--- config.mk ---
export PLATFORM = asap7
export DESIGN_NAME = parking_gate_fsm_flat
export DESIGN_NICKNAME = d
export VERILOG_FILES = /design/src/rtl/parking_gate_if.sv /design/src/rtl/parking_gate_fsm.sv /design/src/flat_wrapper.sv
export SDC_FILE = /design/constraint.sdc
export NUM_CORES = 1
export LEC_CHECK = 0
export BUFFER_PORTS_ARGS = -buffer_cell BUFx4_ASAP7_75t_R
export CAP_MARGIN = 20
export CORE_ASPECT_RATIO = 2
export CORE_MARGIN = 1
export CORE_UTILIZATION = 55
export CORNER = TC
export CTS_CLUSTER_DIAMETER = 50
export DETAILED_ROUTE_END_ITERATION = 6
export HOLD_SLACK_MARGIN = 10.0
export PLACE_DENSITY = 0.74
export SYNTH_ARGS = -nofsm -noshare
export SYNTH_HDL_FRONTEND = slang
export SYNTH_SLANG_ARGS = --single-unit
--- constraint.sdc ---
# times in ps, capacitances in fF
create_clock -name clk -period 470 [get_ports clk]
set_input_delay 141 -clock clk [delete_from_list [all_inputs] [get_ports clk]]
set_output_delay 141 -clock clk [all_outputs]
set_load 5 [all_outputs]
--- src/rtl/parking_gate_if.sv ---
// rtl/parking_gate_if.sv - sensor, full and pulse signals between the gate controller and its environment
interface parking_gate_if;
    logic sensor_a;
    logic sensor_b;
    logic full;
    logic inc;
    logic dec;
    logic gate_open;
    logic fault;

    modport master (
        output sensor_a,
        output sensor_b,
        output full,
        input  inc,
        input  dec,
        input  gate_open,
        input  fault
    );

    modport slave (
        input  sensor_a,
        input  sensor_b,
        input  full,
        output inc,
        output dec,
        output gate_open,
        output fault
    );
endinterface

--- src/rtl/parking_gate_fsm.sv ---
// rtl/parking_gate_fsm.sv - debounced two-beam direction detector driving inc/dec pulses and the entry barrier
module parking_gate_fsm #(
    parameter int DEBOUNCE_CYCLES = 4,
    parameter int TIMEOUT_CYCLES  = 1000
) (
    input  logic          clk,
    input  logic          reset,
    parking_gate_if.slave gate
);

    localparam logic [7:0]  DEB_LIMIT = 8'(DEBOUNCE_CYCLES);
    localparam logic [15:0] TO_LAST   = 16'(TIMEOUT_CYCLES - 1);

    typedef enum logic [3:0] {
        S_IDLE   = 4'd0,
        S_IN1    = 4'd1,
        S_IN2    = 4'd2,
        S_IN3    = 4'd3,
        S_OUT1   = 4'd4,
        S_OUT2   = 4'd5,
        S_OUT3   = 4'd6,
        S_REJECT = 4'd7,
        S_CLEAR  = 4'd8
    } state_t;

    // Bit 1 carries the outer beam (a), bit 0 the inner beam (b).
    logic [1:0]  raw;
    logic [1:0]  sync1;
    logic [1:0]  sync2;
    logic [1:0]  deb;
    logic [7:0]  cnt [2];

    state_t      state;
    state_t      next_state;
    logic [15:0] timer;
    logic        in_passage;
    logic        timeout;

    logic        inc_d;
    logic        dec_d;
    logic        fault_d;
    logic        gate_d;

    logic        inc_q;
    logic        dec_q;
    logic        fault_q;
    logic        gate_q;

    assign raw = {gate.sensor_a, gate.sensor_b};

    assign gate.inc       = inc_q;
    assign gate.dec       = dec_q;
    assign gate.fault     = fault_q;
    assign gate.gate_open = gate_q;

    // Two-flop synchronizer for both raw beam inputs.
    always_ff @(posedge clk or posedge reset) begin
        if (reset) begin
            sync1 <= 2'b00;
            sync2 <= 2'b00;
        end else begin
            sync1 <= raw;
            sync2 <= sync1;
        end
    end

    // Per-beam debouncer: a new level is accepted only after DEBOUNCE_CYCLES consecutive disagreeing samples.
    always_ff @(posedge clk or posedge reset) begin
        if (reset) begin
            deb    <= 2'b00;
            cnt[0] <= 8'd0;
            cnt[1] <= 8'd0;
        end else begin
            for (int i = 0; i < 2; i++) begin
                if (sync2[i] == deb[i]) begin
                    cnt[i] <= 8'd0;
                end else if (cnt[i] + 8'd1 == DEB_LIMIT) begin
                    deb[i] <= sync2[i];
                    cnt[i] <= 8'd0;
                end else begin
                    cnt[i] <= cnt[i] + 8'd1;
                end
            end
        end
    end

    assign in_passage = (state == S_IN1)  || (state == S_IN2)  || (state == S_IN3) ||
                        (state == S_OUT1) || (state == S_OUT2) || (state == S_OUT3);

    // Next-state decision; a stalled passage is abandoned before any sensor transition is considered.
    always_comb begin
        next_state = state;
        timeout    = in_passage && (timer == TO_LAST);
        if (timeout) begin
            next_state = S_CLEAR;
        end else begin
            case (state)
                S_IDLE: begin
                    case (deb)
                        2'b10:   next_state = gate.full ? S_REJECT : S_IN1;
                        2'b01:   next_state = S_OUT1;
                        2'b11:   next_state = S_CLEAR;
                        default: next_state = S_IDLE;
                    endcase
                end
                S_IN1: begin
                    case (deb)
                        2'b11:   next_state = S_IN2;
                        2'b00:   next_state = S_IDLE;
                        2'b01:   next_state = S_CLEAR;
                        default: next_state = S_IN1;
                    endcase
                end
                S_IN2: begin
                    case (deb)
                        2'b01:   next_state = S_IN3;
                        2'b10:   next_state = S_IN1;
                        2'b00:   next_state = S_CLEAR;
                        default: next_state = S_IN2;
                    endcase
                end
                S_IN3: begin
                    case (deb)
                        2'b00:   next_state = S_IDLE;
                        2'b11:   next_state = S_IN2;
                        2'b10:   next_state = S_CLEAR;
                        default: next_state = S_IN3;
                    endcase
                end
                S_OUT1: begin
                    case (deb)
                        2'b11:   next_state = S_OUT2;
                        2'b00:   next_state = S_IDLE;
                        2'b10:   next_state = S_CLEAR;
                        default: next_state = S_OUT1;
                    endcase
                end
                S_OUT2: begin
                    case (deb)
                        2'b10:   next_state = S_OUT3;
                        2'b01:   next_state = S_OUT1;
                        2'b00:   next_state = S_CLEAR;
                        default: next_state = S_OUT2;
                    endcase
                end
                S_OUT3: begin
                    case (deb)
                        2'b00:   next_state = S_IDLE;
                        2'b11:   next_state = S_OUT2;
                        2'b01:   next_state = S_CLEAR;
                        default: next_state = S_OUT3;
                    endcase
                end
                S_REJECT: begin
                    if (deb == 2'b00) next_state = S_IDLE;
                end
                S_CLEAR: begin
                    if (deb == 2'b00) next_state = S_IDLE;
                end
                default: next_state = S_IDLE;
            endcase
        end
    end

    // Output decode from the transition being taken; results are registered alongside the state.
    always_comb begin
        inc_d   = (state == S_IN3)  && (next_state == S_IDLE);
        dec_d   = (state == S_OUT3) && (next_state == S_IDLE);
        fault_d = (next_state == S_CLEAR) && (state != S_CLEAR);
        gate_d  = (next_state == S_IN1) || (next_state == S_IN2) || (next_state == S_IN3);
    end

    // State register.
    always_ff @(posedge clk or posedge reset) begin
        if (reset) begin
            state <= S_IDLE;
        end else begin
            state <= next_state;
        end
    end

    // Registered outputs so pulses and the barrier line up with the state they describe.
    always_ff @(posedge clk or posedge reset) begin
        if (reset) begin
            inc_q   <= 1'b0;
            dec_q   <= 1'b0;
            fault_q <= 1'b0;
            gate_q  <= 1'b0;
        end else begin
            inc_q   <= inc_d;
            dec_q   <= dec_d;
            fault_q <= fault_d;
            gate_q  <= gate_d;
        end
    end

    // Passage timer: runs only while a car is mid-passage and restarts on every state change.
    always_ff @(posedge clk or posedge reset) begin
        if (reset) begin
            timer <= 16'd0;
        end else if (!in_passage || (next_state != state)) begin
            timer <= 16'd0;
        end else begin
            timer <= timer + 16'd1;
        end
    end

endmodule

--- src/flat_wrapper.sv ---
// flat-port wrapper written by rule: the top's interface ports become plain ports
module parking_gate_fsm_flat 
#(
    parameter int DEBOUNCE_CYCLES = 4,
    parameter int TIMEOUT_CYCLES  = 1000
)
  (clk, reset, gate_sensor_a, gate_sensor_b, gate_full, gate_inc, gate_dec, gate_gate_open, gate_fault);
  parking_gate_if gate_i ();
  input  logic clk;
  input  logic reset;
  input wire logic [$bits(gate_i.sensor_a)-1:0] gate_sensor_a;
  input wire logic [$bits(gate_i.sensor_b)-1:0] gate_sensor_b;
  input wire logic [$bits(gate_i.full)-1:0] gate_full;
  output wire logic [$bits(gate_i.inc)-1:0] gate_inc;
  output wire logic [$bits(gate_i.dec)-1:0] gate_dec;
  output wire logic [$bits(gate_i.gate_open)-1:0] gate_gate_open;
  output wire logic [$bits(gate_i.fault)-1:0] gate_fault;
  assign gate_i.sensor_a = gate_sensor_a;
  assign gate_i.sensor_b = gate_sensor_b;
  assign gate_i.full = gate_full;
  assign gate_inc = gate_i.inc;
  assign gate_dec = gate_i.dec;
  assign gate_gate_open = gate_i.gate_open;
  assign gate_fault = gate_i.fault;
  parking_gate_fsm #(.DEBOUNCE_CYCLES(DEBOUNCE_CYCLES), .TIMEOUT_CYCLES(TIMEOUT_CYCLES)) u_core (.clk(clk), .reset(reset), .gate(gate_i));
endmodule
---- Word-level counts from Yosys, hierarchy flattened ----
Index checks and enable logic that the tools add are counted.
storage, ports and cells
  memories ................................ 0
  register bits after elaboration ......... 46
  input bits .............................. 5
  bits in read-only memories .............. 0
  memory bits (writable) .................. 0
  latch bits .............................. 0
operators by class
  $add $sub $neg .......................... 3
  magnitude comparators ................... 0
  shift-type cells ........................ 0
  eq/ne operators ......................... 22
  div/mod/pow operators ................... 0
  mux-type cells .......................... 16
  $mul .................................... 0
  reduce and logical (&&, ||, !) cells .... 19
  bitwise logic cells ..................... 2
operator list
  kind                                             number
  case mux 4 bit (3 select lines)                  7
  two-way mux 8 bit                                4
  case mux 4 bit (8 select lines)                  1
  adder 16 x 1 -> 16 bit, second input constant    1
  adder 8 x 1 -> 8 bit, second input constant      2
  == test 16 x 10 -> 1 bit, second input constant  1
  == test 4 x 2 -> 1 bit, second input constant    4
  == test 4 x 3 -> 1 bit, second input constant    4
  == test 8 x 3 -> 1 bit, second input constant    2
  two-way mux 16 bit                               1
  == test 4 x 1 -> 1 bit, second input constant    2
  == test 4 bit, second input constant             2
  zero test 4 bit                                  2
  logical OR 1 bit                                 8
  two-way mux 4 bit                                2
  == test 2 bit, second input constant             2
  logical AND 1 bit                                4
  != test 4 bit                                    1
  != test 4 bit, second input constant             1
  AND reduction 2 bit                              2
  two-way mux 3 bit                                1
  == test 1 bit                                    2
  == test 2 x 1 -> 1 bit, second input constant    1
  zero test 2 bit                                  1
  3 further kinds                                  4

---- Depth between registers and ports, before layout ----
  depth in word-level cells ............... 11
  mapped depth ............................ 9

---- Worst setup path after synthesis ----
No wires, ideal clock.
  kind .................................... register to register
  from .................................... register u_core.timer[0]
  to ...................................... register u_core.timer[10]
  arrival ................................. 347.9 ps
  setup time .............................. 19.9 ps
  cell stages (with the launch flop) ...... 9
  setup slack ............................. 102.2 ps
  path buffers ............................ 2
  cells stage by stage .................... DFFASRHQNx1 -> OR4x1 -> OR4x1 -> OR3x2 -> AND3x1 -> BUFx6f -> AOI221x1 -> BUFx6f -> AND3x2
between the ends
  cells in the longest elaborated chain, start to end .. 6
RTL lines
  element                   RTL line                 text
  from (decl)               parking_gate_fsm.sv:35   logic [15:0] timer;
  from (signal assigned)    parking_gate_fsm.sv:204  timer <= timer + 16'd1;
  == test 16 x 10 -> 1 bit  parking_gate_fsm.sv:93   timeout = in_passage && (timer == TO_LAST);
  logical AND 1 bit         parking_gate_fsm.sv:93
  two-way mux 4 bit         parking_gate_fsm.sv:94   if (timeout) begin
  via u_core.next_state[0]  parking_gate_fsm.sv:34   state_t next_state;
  != test 4 bit             parking_gate_fsm.sv:201  end else if (!in_passage || (next_state != state)) begin
  logical OR 1 bit          parking_gate_fsm.sv:201
  two-way mux 16 bit        parking_gate_fsm.sv:201
The timed path passes the listed nets, and every way through them passes these cells.
A chain may end at the register's enable or synchronous reset.

---- Worst setup path after layout ----
  from .................................... register u_core.state[2]
  to ...................................... register u_core.timer[7]
between the ends
  cells in the longest elaborated chain, start to end .. 11
RTL lines
  element                                                                  RTL line                 text
  from (decl)                                                              parking_gate_fsm.sv:33   state_t state;
  from (signal assigned)                                                   parking_gate_fsm.sv:178  state <= next_state;
  branches (longest 9 deep; another with case mux 4 bit (8 select lines))  n/a
  logical OR 1 bit *                                                       parking_gate_fsm.sv:201
  two-way mux 16 bit *                                                     parking_gate_fsm.sv:201
Every way passes the cells marked *.

==> summary.md <==
| Metric | Value |
|---|---|
| Final setup viols | `0` |
| Deepest clock path buffer count | `2` |
| Post-Syn Instances | `roughly 250` |
| Htree depth | `2` |
| FF-to-FF setup slack | `about 92 ps` |
| Pwr dens | `just under 9000 nW/µm²` |
| Root buffer cell | `BUFx4` |
| Status | `finished clean` |
| Most used cell, CP | `OR3x2` |
| RSZ-0062 raised after global routing | `false` |
| Power Total | `~380 µW` |
| Register area | `17.4 µm²` |
| Seq/Total Area, Yosys | `46.3%` |
| Startpoint types | `flip-flop` |
| Hold_sp | `u_core.sync1[1]` |
| Clock Latency Late Sink | `57 ps` |
| CTS tree | `built` |
| Worst setup margin | `91.6 ps` |
| HP Class | `reg2reg` |
| CP max stage delay | `roughly 100 ps` |
| Yosys warnings | `1` |
| Bufs and invs on worst path | `0` |
| Hold depth | `1` |
| Yosys cell types | `35` |
| Most frequent cells in the layout | `DFFASRHQNx1 (46), TIEHIx1 (46), AND3x1 (24)` |
| Critical Path End Type | `flip-flop` |
| CP Class | `reg2reg` |
| Die width | `approximately 7.8 µm` |
| Hpwl dp | `416 µm` |
| Critical Path AT | `419 ps` |
| MaxCap Viol Count | `0` |
| Initial Util | `a little under three fifths` |
| Slew Limit Fails | `0` |
| Final Hold Vio Count | `0` |
| Final Wtd Congestion | `0.531` |
| Post_cts resized | `0` |
| Num rows | `43` |
| Relative slew margins | `35.7%` |
| CP cell instances | `NOR3x1 > OR3x2 > OR3x2 > OAI22x1 > OA211x2 > AND3x2` |
| Vias per cell | `approximately 6.4` |
| Worst-Margin Slew | `approximately 200 ps` |
| Postcts setup bufs | `0` |
| Multi-input gate area | `18.3 µm²` |
| CTS Buf Count | `5` |
| Syn-to-layout area delta | `14.1%` |
| Async SR Flop Fraction | `between 90% and 100%` |
| Die area | `roughly 110 µm²` |
| TritonCTS Sinks | `between 40 and 50` |
| Synth Flop Type | `DFFASRHQNx1` |
| Worst hold endpoint | `u_core.sync2[1]` |
| Period utilization | `80.5%` |
| Filler cells | `around 350` |
| Drt total wl | `~600 µm` |
| Fin crit period | `~380 ps` |
| Global Route Usage Sum | `7.10%` |
| Number of global-route vias before repair | `approximately 2.2k` |
| Die H | `approximately 14 µm` |
| Antenna viol nets, final | `0` |
| CP max FO | `16` |
| Clk slew on worst S/H paths | `approximately 25 ps` |
| Overflow after GRT | `0` |
| 1st-iter DRT viols | `26` |
| Max rail drop VDD | `approximately 5800 µV` |
| Syn avg cell area | `between 0.15 and 0.2 µm²` |
| Top-Level Pins | `9` |
| FF+latch count, synth | `between 40 and 50` |
| Number of I/O port buffers | `8` |
| Worst flop-to-flop path endpoint | `u_core.timer[7]` |
| Critical path's slowest cell | `DFFASRHQNx1` |
| First-pass GRT wire length | `roughly 990 µm` |
| WL/cell | `about 1.5 µm` |
| Dpl ws | `~96 ps` |
| DRC | `0` |
| Static leakage | `approximately 30 nW` |
| Mapped cell area | `37.6 µm²` |
| Max Clk Rate | `2.64 GHz` |
| CTS Hold Bufs | `0` |
| Final #Nets | `between 300 and 400` |
| Setup TNS | `0 ps` |
| Total iterations of the first detailed-routing run | `2` |
| Vias | `2463` |
| Maximum number of pins on one net before global-route repair | `between 40 and 50` |
| Share of layout cells above drive strength 1 | `31.1%` |
| R2r worst-path depth | `6` |
| Delay-heaviest family, CP | `simple AND/OR/NAND/NOR gates` |
| Final Skew | `~3.5 ps` |
| Worst R2R Start | `u_core.state[2]` |
| # diodes | `0` |
| Hold WS | `roughly 47 ps` |
| CP required | `approximately 500 ps` |
| Core area | `about 67 µm²` |
cells by family (layout without fill, tap and decap cells):
kind of cell / after synthesis / after routing / share of synthesized area [%]
xor gates and xnor gates: 15 / 15 / 6.39
and+or+nand+nor: 110 / 110 / 27.4
DFF: 46 / 46 / 46.3
AOI/OAI and AO/OA: 47 / 47 / 14.6
other: 1 / 46 / 0.116
buffers and inverters: 29 / 34 / 4.80
adders and majority gates: 1 / 1 / 0.349
flip-flops by register name (all words and copies together) (netlist names):
signal                 count
u_core.cnt                16
u_core.timer              16
u_core.state               4
u_core.deb                 2
u_core.sync1               2
u_core.sync2               2
u_core.gate.dec            1
u_core.gate.fault          1
u_core.gate.gate_open      1
u_core.gate.inc            1
how the worst max path moves through the flow:
stage	from	to	slack, ps	cells past startpoint
2_1_floorplan	u_core.timer[0]	u_core.timer[10]	102	8
3_5_place_dp	gate_full	u_core.timer[9]	96	6
3_3_place_gp	gate_full	u_core.timer[6]	97	6
4_1_cts	u_core.state[2]	u_core.timer[11]	93	6
6_report	u_core.state[2]	u_core.timer[7]	92	6
5_1_grt	u_core.state[2]	u_core.timer[7]	83	6
final cells by class:
cell class / instances / area share (%)
inverter: 17 / 1.80
tie: 46 / 4.69
clock buffer: 8 / 2.24
sequential: 46 / 40.6
timing repair buffer: 9 / 2.11
tap: 86 / 5.84
multi-input combinational: 173 / 42.7
where the power goes:
group / switching, mW / internal, mW
clock network: 0.0347 / 0.0373
logic: 0.0878 / 0.0860
registers: 0.0354 / 0.101
total: 0.158 / 0.224
per-stage QoR:
step | cell area [µm²] | utilization, % | cells
final | 42.9 | 64.0 | 385
after global routing | 42.9 | 64.0 | 385
after CTS | 42.9 | 64.0 | 385
after detailed placement | 42.0 | 62.6 | 377
after global placement | 42.0 | 62.6 | 377
after floorplan | 39.6 | - | 294
cells in the mapped netlist (all sizes together) (2+ instances only):
master	instances	area, µm²
AND2	11	0.962
AND3	34	3.12
AND4	10	1.02
AO21	3	0.262
AO32	2	0.233
BUF	12	1.05
DFFASRHQN	46	17.4
INV	17	0.758
NAND2	16	1.40
NOR2	5	0.437
NOR3	2	0.321
OA21	15	1.53
OA211	11	1.28
OAI21	10	1.17
OR2	8	0.700
OR3	15	1.34
OR4	5	0.510
OR5	2	0.233
XNOR2	2	0.321
XOR2	13	2.08
metal layers:
metal	track usage [%]	routed length, µm	up-vias
M4	1.83	38	11
M1	-	-	928
M6	0	0	0
M2	15.5	217	1401
M7	0	0	-
M3	14.7	325	123
M5	2.63	14	0
Power figures use the tool's default switching activity.
